**config.mk**
```make
export PLATFORM = ihp-sg13g2
export DESIGN_NAME = uart
export DESIGN_NICKNAME = d
export VERILOG_FILES = /design/src/rtl/uart.sv
export SDC_FILE = /design/constraint.sdc
export NUM_CORES = 1
export LEC_CHECK = 0
export ABC_AREA = 1
export BUFFER_PORTS_ARGS = -buffer_cell sg13g2_buf_4
export CAP_MARGIN = 25
export CORE_MARGIN = 20
export CORE_UTILIZATION = 55
export CTS_CLUSTER_SIZE = 7
export DETAILED_ROUTE_END_ITERATION = 12
export PLACE_DENSITY_LB_ADDON = 0.25
export SYNTH_ARGS = -nofsm -noshare
export SYNTH_HDL_FRONTEND = slang
export SYNTH_SLANG_ARGS = --single-unit
export TNS_END_PERCENT = 100
```
**constraint.sdc**
```tcl
create_clock -name sys_clk -period 2.3 [get_ports sys_clk]
set_clock_uncertainty 0.1 [all_clocks]
set_input_delay 0.23 -clock sys_clk [delete_from_list [all_inputs] [get_ports sys_clk]]
set_output_delay 0.23 -clock sys_clk [all_outputs]
set_load 0.01 [all_outputs]
```
**src/rtl/uart.sv**
```systemverilog
// 8N1 serial UART on the CSR bus: transmitter, 16x-oversampling receiver,
// programmable baud divisor and a loopback ("thru") mode.
module uart #(
    parameter logic [3:0]  csr_addr = 4'h0,
    parameter int unsigned clk_freq = 100000000,
    parameter int unsigned baud     = 115200
) (
    input  logic        sys_clk,
    input  logic        sys_rst,
    input  logic [13:0] csr_a,
    input  logic        csr_we,
    input  logic [31:0] csr_di,
    output logic [31:0] csr_do,
    output logic        rx_irq,
    output logic        tx_irq,
    input  logic        uart_rx,
    output logic        uart_tx
);

    localparam int unsigned div_full  = clk_freq / (16 * baud);
    localparam logic [15:0] div_reset = div_full[15:0];

    typedef enum logic [1:0] {TX_IDLE, TX_START, TX_DATA, TX_STOP} tx_state_t;
    typedef enum logic [2:0] {RX_IDLE, RX_START, RX_DATA, RX_STOP, RX_WAIT} rx_state_t;

    // ---------------- CSR decode ----------------
    logic        sel;
    logic        wr_rxtx;
    logic        wr_div;
    logic        wr_ctrl;
    logic [15:0] divisor;
    logic        thru;
    logic [31:0] rd_data;
    logic        unused_bits;

    assign sel     = (csr_a[13:10] == csr_addr);
    assign wr_rxtx = sel & csr_we & (csr_a[1:0] == 2'd0);
    assign wr_div  = sel & csr_we & (csr_a[1:0] == 2'd1);
    assign wr_ctrl = sel & csr_we & (csr_a[1:0] == 2'd2);

    // Address bits between the bank field and the register field are don't-care.
    assign unused_bits = ^{csr_a[9:2], csr_di[31:16]};

    // Configuration registers: divisor and loopback enable.
    // NOTE: sequential state is always assigned with <= so every flop samples pre-edge values.
    always_ff @(posedge sys_clk or negedge sys_rst) begin
        if (!sys_rst) begin
            divisor <= div_reset;
            thru    <= 1'b0;
        end else begin
            if (wr_div)  divisor <= csr_di[15:0];
            if (wr_ctrl) thru    <= csr_di[0];
        end
    end

    // ---------------- Baud tick ----------------
    logic [15:0] baud_cnt;
    logic [15:0] div_m1;
    logic [15:0] new_div_m1;
    logic        tick16;

    // A divisor of 0 behaves like 1, i.e. a tick every cycle.
    assign div_m1     = (divisor == 16'd0) ? 16'd0 : divisor - 16'd1;
    assign new_div_m1 = (csr_di[15:0] == 16'd0) ? 16'd0 : csr_di[15:0] - 16'd1;
    assign tick16     = (baud_cnt == 16'd0);

    // Down-counter producing one tick16 every divisor cycles; reloaded on a divisor write.
    always_ff @(posedge sys_clk or negedge sys_rst) begin
        if (!sys_rst)          baud_cnt <= 16'd0;
        else if (wr_div)       baud_cnt <= new_div_m1;
        else if (tick16)       baud_cnt <= div_m1;
        else                   baud_cnt <= baud_cnt - 16'd1;
    end

    // ---------------- Transmitter ----------------
    tx_state_t   tx_state, tx_state_n;
    logic [3:0]  tx_tick, tx_tick_n;
    logic [2:0]  tx_bit, tx_bit_n;
    logic [7:0]  tx_shift, tx_shift_n;
    logic        tx_done;
    logic        tx_busy;
    logic        tx_line;

    assign tx_busy = (tx_state != TX_IDLE);

    // TX state and datapath registers.
    always_ff @(posedge sys_clk or negedge sys_rst) begin
        if (!sys_rst) begin
            tx_state <= TX_IDLE;
            tx_tick  <= 4'd0;
            tx_bit   <= 3'd0;
            tx_shift <= 8'd0;
            tx_irq   <= 1'b0;
        end else begin
            tx_state <= tx_state_n;
            tx_tick  <= tx_tick_n;
            tx_bit   <= tx_bit_n;
            tx_shift <= tx_shift_n;
            tx_irq   <= tx_done;
        end
    end

    // TX next state: each bit spans 16 ticks; writes while busy fall through unused.
    // NOTE: every output of a combinational block gets a default first so no latch is inferred.
    always_comb begin
        tx_state_n = tx_state;
        tx_tick_n  = tx_tick;
        tx_bit_n   = tx_bit;
        tx_shift_n = tx_shift;
        tx_done    = 1'b0;
        if (tx_state == TX_IDLE) begin
            if (wr_rxtx) begin
                tx_state_n = TX_START;
                tx_shift_n = csr_di[7:0];
                tx_tick_n  = 4'd0;
                tx_bit_n   = 3'd0;
            end
        end else if (tick16) begin
            tx_tick_n = tx_tick + 4'd1;
            if (tx_tick == 4'd15) begin
                case (tx_state)
                    TX_START: tx_state_n = TX_DATA;
                    TX_DATA: begin
                        tx_shift_n = {1'b0, tx_shift[7:1]};
                        if (tx_bit == 3'd7) tx_state_n = TX_STOP;
                        else                tx_bit_n   = tx_bit + 3'd1;
                    end
                    default: begin
                        tx_state_n = TX_IDLE;
                        tx_done    = 1'b1;
                    end
                endcase
            end
        end
    end

    // Serial level driven by the transmitter.
    always_comb begin
        tx_line = 1'b1;
        case (tx_state)
            TX_START: tx_line = 1'b0;
            TX_DATA:  tx_line = tx_shift[0];
            default:  tx_line = 1'b1;
        endcase
    end

    // ---------------- Receiver ----------------
    logic        rx_s1, rx_s2;
    rx_state_t   rx_state, rx_state_n;
    logic [3:0]  rx_tick, rx_tick_n;
    logic [2:0]  rx_bit, rx_bit_n;
    logic [7:0]  rx_shift, rx_shift_n;
    logic [7:0]  rx_data;
    logic        rx_good;

    // Two-flop synchronizer for the asynchronous serial input; idles high.
    always_ff @(posedge sys_clk or negedge sys_rst) begin
        if (!sys_rst) begin
            rx_s1 <= 1'b1;
            rx_s2 <= 1'b1;
        end else begin
            rx_s1 <= uart_rx;
            rx_s2 <= rx_s1;
        end
    end

    // RX state, datapath and received-byte holding register.
    always_ff @(posedge sys_clk or negedge sys_rst) begin
        if (!sys_rst) begin
            rx_state <= RX_IDLE;
            rx_tick  <= 4'd0;
            rx_bit   <= 3'd0;
            rx_shift <= 8'd0;
            rx_data  <= 8'd0;
            rx_irq   <= 1'b0;
        end else begin
            rx_state <= rx_state_n;
            rx_tick  <= rx_tick_n;
            rx_bit   <= rx_bit_n;
            rx_shift <= rx_shift_n;
            rx_irq   <= rx_good;
            if (rx_good) rx_data <= rx_shift;
        end
    end

    // RX next state: confirm start at mid-bit, then sample every 16 ticks.
    always_comb begin
        rx_state_n = rx_state;
        rx_tick_n  = rx_tick;
        rx_bit_n   = rx_bit;
        rx_shift_n = rx_shift;
        rx_good    = 1'b0;
        case (rx_state)
            RX_IDLE: begin
                if (!rx_s2) begin
                    rx_state_n = RX_START;
                    rx_tick_n  = 4'd0;
                end
            end
            RX_START: begin
                if (tick16) begin
                    if (rx_tick == 4'd7) begin
                        rx_tick_n = 4'd0;
                        rx_bit_n  = 3'd0;
                        rx_state_n = rx_s2 ? RX_IDLE : RX_DATA;
                    end else begin
                        rx_tick_n = rx_tick + 4'd1;
                    end
                end
            end
            RX_DATA: begin
                if (tick16) begin
                    rx_tick_n = rx_tick + 4'd1;
                    if (rx_tick == 4'd15) begin
                        rx_shift_n = {rx_s2, rx_shift[7:1]};
                        if (rx_bit == 3'd7) rx_state_n = RX_STOP;
                        else                rx_bit_n   = rx_bit + 3'd1;
                    end
                end
            end
            RX_STOP: begin
                if (tick16) begin
                    rx_tick_n = rx_tick + 4'd1;
                    if (rx_tick == 4'd15) begin
                        if (rx_s2) begin
                            rx_state_n = RX_IDLE;
                            rx_good    = 1'b1;
                        end else begin
                            rx_state_n = RX_WAIT;
                        end
                    end
                end
            end
            RX_WAIT: begin
                if (rx_s2) rx_state_n = RX_IDLE;
            end
            default: rx_state_n = RX_IDLE;
        endcase
    end

    // ---------------- Read path and serial output ----------------
    // Read mux for the currently presented register.
    always_comb begin
        rd_data = 32'd0;
        case (csr_a[1:0])
            2'd0:    rd_data = {24'd0, rx_data};
            2'd1:    rd_data = {16'd0, divisor};
            2'd2:    rd_data = {31'd0, thru};
            default: rd_data = {31'd0, tx_busy};
        endcase
    end

    // Registered read data, zero when the bank is not selected.
    always_ff @(posedge sys_clk or negedge sys_rst) begin
        if (!sys_rst) csr_do <= 32'd0;
        else          csr_do <= sel ? rd_data : 32'd0;
    end

    assign uart_tx = thru ? rx_s2 : tx_line;

endmodule

```
==> results of run 1 <==
==> power by group through the flow <==
stage,clock network (mW),registers [mW],logic (mW)
5_1_grt,0.991,2.58,0.632
3_5_place_dp,0,2.58,0.526
6_report,0.915,2.57,0.560
2_1_floorplan,0,2.56,0.381
3_3_place_gp,0,2.58,0.500
4_1_cts,0.935,2.56,0.541
==> layer usage <==
layer / vias to the layer above / global-route usage, % / part of all wire [%]
Metal4: 2 / 0.225 / 3.5
Metal3: 126 / 13.2 / 45
Metal5: - / 0 / 0.10
Metal2: 2013 / 19.7 / 51
Metal1: 2279 / - / -
==> cell usage in the layout, fill, tap and decap left out <==
cell type	n
sg13g2_and2_1	4
sg13g2_dfrbpq_2	1
sg13g2_nand2b_1	13
sg13g2_nor3_1	14
sg13g2_o21ai_1	91
sg13g2_nor2_2	8
sg13g2_or2_1	1
sg13g2_buf_2	11
sg13g2_mux2_1	1
sg13g2_tielo	16
sg13g2_xnor2_1	8
sg13g2_nor2b_1	10
sg13g2_xor2_1	1
sg13g2_a21oi_2	2
sg13g2_a21o_1	2
sg13g2_dfrbpq_1	95
sg13g2_a21oi_1	36
sg13g2_buf_8	18
sg13g2_nor2_1	48
sg13g2_nand3b_1	2
sg13g2_a22oi_1	9
sg13g2_nand3_1	16
sg13g2_nand4_1	8
sg13g2_inv_1	80
sg13g2_buf_1	60
sg13g2_nand2_2	8
sg13g2_buf_4	47
sg13g2_nor3_2	5
sg13g2_dlygate4sd3_1	12
sg13g2_nor4_1	1
sg13g2_nand2_1	111
==> cell families (layout without fill, tap and decap cells) <==
logic type                Yosys count  count (layout)  synth area share (%)
AOI/OAI and AO/OA                 140             140                  14.7
xor gates and xnor gates            9               9                  1.47
buffers and inverters             115             228                  8.15
DFF                                96              96                  52.9
muxes                               1               1                 0.204
other                               1              16                0.0817
and+or+nand+nor                   249             249                  22.5
==> layout make-up <==
class / instances / area share [%]
tie cells: 16 / 1.09
multi-input cells: 399 / 33.1
inverters: 80 / 4.11
flip-flops and latches: 96 / 44.4
repair buffers: 131 / 13.6
clock buffers: 17 / 3.69
==> tightest hold or removal path, stage by stage <==
cell            delay, ns
sg13g2_buf_4         0.06
sg13g2_inv_1         0.07
sg13g2_a21oi_1       0.07
==> through the flow <==
step                std cells  cell area, um2
finish                    739           10600
global route              739           10600
CTS                       724           10400
detailed placement        696            9810
global placement          696            9810
floorplan                 626            8990
==> flip-flops by register name, indices dropped and copies added, names as in the netlist, 4 cells and up <==
register and count:
rx_tick 4, tx_shift 8, tx_tick 4, baud_cnt 16
divisor 16, rx_data 8, csr_do 16, rx_shift 8
==> synthesized netlist by cell type (all sizes together), types with 4 or more instances <==
cell type    n  area share, %
and2         4           0.41
inv         80            4.9
buf         35            3.2
nand2b      13            1.3
nor3        19            2.2
dfrbpq      96             53
a22oi        9            1.1
nor2        56            4.7
a21oi       38            4.0
nor2b       10            1.0
xnor2        8            1.3
nand2      119            9.8
nand3       16            1.6
nand4        8           0.98
o21ai       91            9.3
==> timing repair <==
action	CTS	global route
hold buffers	11	1
resized for setup	0	26
hold endpoints to repair	14	1
endpoints found under the setup margin	0	52
setup buffers	0	14
==> worst max-delay path by stage <==
stage               slack, ns  cells past startpoint                   from                       to
global placement         0.08                     18              csr_di[1]   baud_cnt[11]$_DFF_PN0_
detailed placement       0.05                     18              csr_di[1]   baud_cnt[12]$_DFF_PN0_
finish                   0.07                     15  baud_cnt[0]$_DFF_PN0_  tx_shift[5]$_DFFE_PN0P_
CTS                      0.02                     19              csr_di[1]   baud_cnt[12]$_DFF_PN0_
floorplan                0.24                     18              csr_di[1]    baud_cnt[4]$_DFF_PN0_
global route            -0.06                     15  baud_cnt[0]$_DFF_PN0_  tx_shift[5]$_DFFE_PN0P_
==> load_flow_metrics.sql, run 1 <==
INSERT INTO impl_metrics (metric_group, metric, value, unit) VALUES
('outcome', 'status', 'finished with violations', ''),
('outcome', 'failed_checks', 'fanout limit', ''),
('timing', 'drv_fanout', '1', ''),
('synth', 'synthesis.area_per_instance', '14.5', 'um2'),
('hold_path', 'hold-path-cell-count', '3', ''),
('cells_and_area', 'area.sequential', '4700', 'um2'),
('timing', 'hold-worst-slack', '0.0195', 'ns'),
('power', 'power.leakage', '361', 'nW'),
('power', 'power_switching', '0.793', 'mW'),
('routing', 'drt-pass1-iter-count', '4', ''),
('synth', 'ys_seq_area_share', '52.9', '%'),
('worst_setup_path', 'max_stage_delay', '0.19', 'ns'),
('worst_setup_path', 'critical_path.max_fanout', '8', ''),
('timing', 'worst_relative_slew_slack', '82.8', '%'),
('timing', 'setup_tns', '0', 'ns'),
('clock_tree', 'cts_made_buffers', '17', ''),
('worst_setup_path', 'critPathTopFamily', 'simple AND/OR/NAND/NOR gates', ''),
('timing', 'final_hold_viol_count', '0', ''),
('synth', 'number_of_unique_standard_cell_types_used_by_synthesis', '28', ''),
('worst_setup_path', 'critPathArrivalTime', '2.33', 'ns'),
('die', 'start_util', '58.0', '%'),
('cells_and_area', 'layout.nets', '791', ''),
('routing', 'metal3_length', '7540', 'um'),
('global_routing', 'first_global_vias', '4398', ''),
('global_routing', 'initial_antenna_violation_count', '0', ''),
('hold_path', 'min_to', 'divisor[3]$_DFFE_PN0P_', ''),
('worst_setup_path', 'crit_path_top_delay_cell', 'sg13g2_dfrbpq_2', ''),
('global_routing', 'grt_pass1_wl', '26800', 'um'),
('timing', 'finalSetupViolations', '0', ''),
('routing', 'drt_first_iter_violations', '314', ''),
('cells_and_area', 'syn_to_final_growth', '19.4', '%'),
('die', 'io_pins', '85', ''),
('power', 'power.clock.fraction', '22.6', '%'),
('power', 'total_power', '4.04', 'mW'),
('worst_setup_path', 'regToRegStartpoint', 'baud_cnt[0]$_DFF_PN0_', ''),
('synth', 'postSynth.topFlopCell', 'sg13g2_dfrbpq_1', ''),
('global_routing', 'grt_start_max_net_pins', '17', ''),
('routing', 'wl_per_cell', '22.5', 'um'),
('placement', 'gp_congestion', '0.537', ''),
('cells_and_area', 'n_antenna_cell', '0', ''),
('timing', 'upper_clock_frequency_limit', '448', 'MHz'),
('cells_and_area', 'num-fill-cells', '726', ''),
('timing', 'unrepaired_setup_endpoints_after_global_routing', 'yes', ''),
('clock_tree', 'buffer_cell_driving_the_clock_tree_root', 'sg13g2_buf_4', ''),
('timing', 'drv_slew', '0', ''),
('routing', 'route.detailed.vias_per_inst', '5.98', ''),
('placement', 'numPortBuffers', '44', ''),
('clock_tree', 'clk-insertion-delay-late', '0.34', 'ns'),
('cells_and_area', 'post-route-util', '69.2', '%'),
('power', 'power_report.internal_total', '3.25', 'mW'),
('power', 'peakVddDrop', '0.00756', 'V'),
('clock_tree', 'clk_pin_slew', '0.04', 'ns'),
('timing', 'final.setup.worst_slack', '0.0694', 'ns'),
('routing', 'metal4RoutedLength', '588', 'um'),
('timing', 'timing.final.crit_share', '97.0', '%'),
('clock_tree', 'clock_sinks', '96', ''),
('cells_and_area', 'layout-drive-gt1-share', '13.5', '%'),
('die', 'dieWidth', '167', 'um'),
('run', 'max-cap-violations', '0', ''),
('routing', 'ant_nets', '0', ''),
('worst_setup_path', 'end_kind', 'flip-flop', ''),
('die', 'die-area', '27900', 'um2'),
('power', 'power_density', '381', 'nW/um2'),
('worst_setup_path', 'required', '2.40', 'ns'),
('cells_and_area', 'multi_input_comb_area', '3510', 'um2'),
('worst_setup_path', 'timing_worst_setup_path_type', 'flip-flop to flip-flop', ''),
('die', 'die-height', '167', 'um'),
('global_routing', 'grt_total_ovfl', '0', ''),
('worst_setup_path', 'r2r.worst_path.cells', '15', ''),
('hold_path', 'min-delay-start', 'csr_di[3]', ''),
('clock_tree', 'tritoncts', 'built', '');
Power figures use the tool's default switching activity.
==> run 2, diff against run 1 <==
==> constraint.sdc (replaced) <==
create_clock -name sys_clk -period 2.3 [get_ports sys_clk]
set_clock_uncertainty 0.1 [all_clocks]
set_input_delay 0.46 -clock sys_clk [delete_from_list [all_inputs] [get_ports sys_clk]]
set_output_delay 0.46 -clock sys_clk [all_outputs]
set_load 0.01 [all_outputs]
==> load_flow_metrics.sql, run 2 (synthesis results as in run 1) <==
INSERT INTO impl_metrics (metric_group, metric, value, unit) VALUES
('routing', 'drt-pass1-iter-count', '4', ''),
('clock_tree', 'buffer_cell_driving_the_clock_tree_root', 'sg13g2_buf_4', ''),
('die', 'dieWidth', '167', 'um'),
('die', 'die-area', '27900', 'um2'),
('die', 'design.core.area', '15300', 'um2'),
('worst_setup_path', 'end_kind', 'flip-flop', ''),
('placement', 'post_detailed_placement_cell_area', '9950', 'um2'),
('timing', 'tightestPinTransition', '0.366', 'ns'),
('placement', 'place.detailed.instances', '711', ''),
('cells_and_area', 'n_antenna_cell', '0', ''),
('clock_tree', 'clk-insertion-delay-late', '0.34', 'ns'),
('clock_tree', 'clock_sinks', '96', ''),
('timing', 'unrepaired_setup_endpoints_after_global_routing', 'yes', ''),
('clock_tree', 'htree_levels', '4', ''),
('hold_path', 'holdCritPathClass', 'flip-flop to flip-flop', ''),
('timing', 'hold-worst-slack', '0.0981', 'ns'),
('timing', 'drv_fanout', '1', ''),
('global_routing', 'grt_pass1_wl', '26000', 'um'),
('clock_tree', 'cts_made_buffers', '17', ''),
('global_routing', 'first_global_vias', '4217', ''),
('die', 'tapcell.inserted', '0', ''),
('worst_setup_path', 'critical_path.max_fanout', '6', ''),
('timing', 'worst_relative_slew_slack', '85.4', '%'),
('cells_and_area', 'layout.nets', '790', ''),
('routing', 'route.detailed.vias_per_inst', '5.91', ''),
('routing', 'topRoutingLayerUsed', 'Metal5', ''),
('timing', 'timing.final.crit_share', '95.6', '%'),
('routing', 'totalWireLength', '16500', 'um'),
('die', 'io_pins', '85', ''),
('power', 'power.leakage', '369', 'nW'),
('cells_and_area', 'syn_to_final_growth', '17.6', '%'),
('timing', 'final_hold_viol_count', '0', ''),
('cells_and_area', 'finish.instance_area', '10400', 'um2'),
('global_routing', 'grt_total_ovfl', '0', ''),
('timing', 'period_needed', '2.20', 'ns'),
('timing', 'drv_slew', '0', ''),
('die', 'die-height', '167', 'um'),
('die', 'rows', '32', ''),
('placement', 'numPortBuffers', '44', ''),
('routing', 'drt_first_iter_violations', '222', ''),
('global_routing', 'grt_use_total', '7.92', '%'),
('cells_and_area', 'layout.cells.non_filler', '738', ''),
('clock_tree', 'holdBufCountCts', '0', ''),
('timing', 'finalSetupViolations', '0', ''),
('routing', 'post-route-drc-count', '0', ''),
('power', 'peakVddDrop', '0.00535', 'V'),
('cells_and_area', 'layout-drive-gt1-share', '11.9', '%'),
('cells_and_area', 'most_used_cells_in_the_layout_excluding_fill_and_tap_cells', 'sg13g2_nand2_1, sg13g2_dfrbpq_1, sg13g2_o21ai_1', ''),
('cells_and_area', 'num-fill-cells', '736', ''),
('worst_setup_path', 'timing_worst_setup_path_type', 'flip-flop to flip-flop', ''),
('cells_and_area', 'largest_registers_ranked_by_flip_flop_count', 'baud_cnt (16), csr_do (16), divisor (16)', ''),
('routing', 'vias', '4363', ''),
('routing', 'ant_nets', '0', ''),
('global_routing', 'initial_antenna_violation_count', '0', ''),
('run', 'max-cap-violations', '0', ''),
('worst_setup_path', 'critPathArrivalTime', '2.30', 'ns'),
('cells_and_area', 'layout_commonest_cell', 'sg13g2_nand2_1', ''),
('placement', 'detailed_place_hpwl', '12900', 'um'),
('timing', 'upper_clock_frequency_limit', '455', 'MHz'),
('clock_tree', 'clk_path_buf_depth', '2', ''),
('outcome', 'status', 'finished with violations', ''),
('routing', 'routedLengthmetal2', '8440', 'um'),
('power', 'total_power', '4.03', 'mW'),
('routing', 'wl_per_cell', '22.4', 'um'),
('routing', 'metal4RoutedLength', '726', 'um'),
('worst_setup_path', 'worstSetupStartpointType', 'flip-flop', ''),
('routing', 'metal3_length', '7330', 'um'),
('clock_tree', 'clk_pin_slew', '0.03', 'ns'),
('die', 'start_util', '58.0', '%'),
('worst_setup_path', 'required', '2.40', 'ns'),
('clock_tree', 'tritoncts', 'built', ''),
('placement', 'gp_congestion', '0.537', ''),
('outcome', 'failed_checks', 'fanout limit', ''),
('power', 'power_density', '385', 'nW/um2'),
('global_routing', 'grt_start_max_net_pins', '17', '');
==> run 2: through the flow <==
step	util, %	worst slack (ns)	setup TNS, ns
2_1_floorplan	-	0.00626	0
3_3_place_gp	64.9	0.0208	0
3_5_place_dp	64.9	-0.189	-1.34
4_1_cts	67.5	0.112	0
5_1_grt	68.2	-0.0826	-1.65
6_report	68.2	0.102	0
==> run 2: critical path: stages, from the launching register on <==
cell	delay [ns]
sg13g2_dfrbpq_2	0.19
sg13g2_nor2_2	0.09
sg13g2_nand4_1	0.17
sg13g2_nor3_2	0.14
sg13g2_nand3_1	0.19
sg13g2_nor3_2	0.16
sg13g2_nand3_1	0.16
sg13g2_nor3_2	0.18
sg13g2_nand2_1	0.09
sg13g2_buf_1	0.13
sg13g2_nor2_1	0.10
sg13g2_nand2_1	0.12
sg13g2_buf_2	0.14
sg13g2_o21ai_1	0.11
==> run 2: worst paths after layout <==
check | from | to | slack [ns] | cells after the start
worst min register to register | rx_s1$_DFF_PN1_ | rx_s2$_DFF_PN1_ | 0.1 | 0
min in group asynchronous | sys_rst | divisor[10]$_DFFE_PN0P_ | 0.25 | 1
worst min-delay path | rx_s1$_DFF_PN1_ | rx_s2$_DFF_PN1_ | 0.1 | 0
max in group asynchronous | sys_rst | rx_s2$_DFF_PN1_ | 1.25 | 4
worst max register to register | baud_cnt[0]$_DFF_PN0_ | rx_shift[2]$_DFFE_PN0P_ | 0.10 | 13
worst max-delay path | baud_cnt[0]$_DFF_PN0_ | rx_shift[2]$_DFFE_PN0P_ | 0.10 | 13
==> run 2: layer usage <==
metal	global-route usage, %	vias to the layer above
Metal5	0	-
Metal4	0.209	2
Metal3	12.4	126
Metal2	20.0	1954
Metal1	-	2281
==> run 2: area by class of cell <==
class / instances / area (um2) / area share (%)
tie cells: 16 / 116 / 1.11
clock buffers: 17 / 392 / 3.75
flip-flops and latches: 96 / 4700 / 45.0
multi-input cells: 399 / 3470 / 33.2
repair buffers: 130 / 1340 / 12.8
inverters: 80 / 435 / 4.17
==> run 2: timing repair <==
action / CTS / global route
setup buffers: 0 / 10
gates resized for setup: 0 / 11
setup endpoints to repair: 0 / 36
==> run 2: power by group <==
| part | internal, mW | switching (mW) | total, mW |
|---|---|---|---|
| logic | 0.225 | 0.315 | 0.540 |
| registers | 2.49 | 0.0788 | 2.57 |
| clock network | 0.525 | 0.395 | 0.920 |
| total | 3.24 | 0.789 | 4.03 |
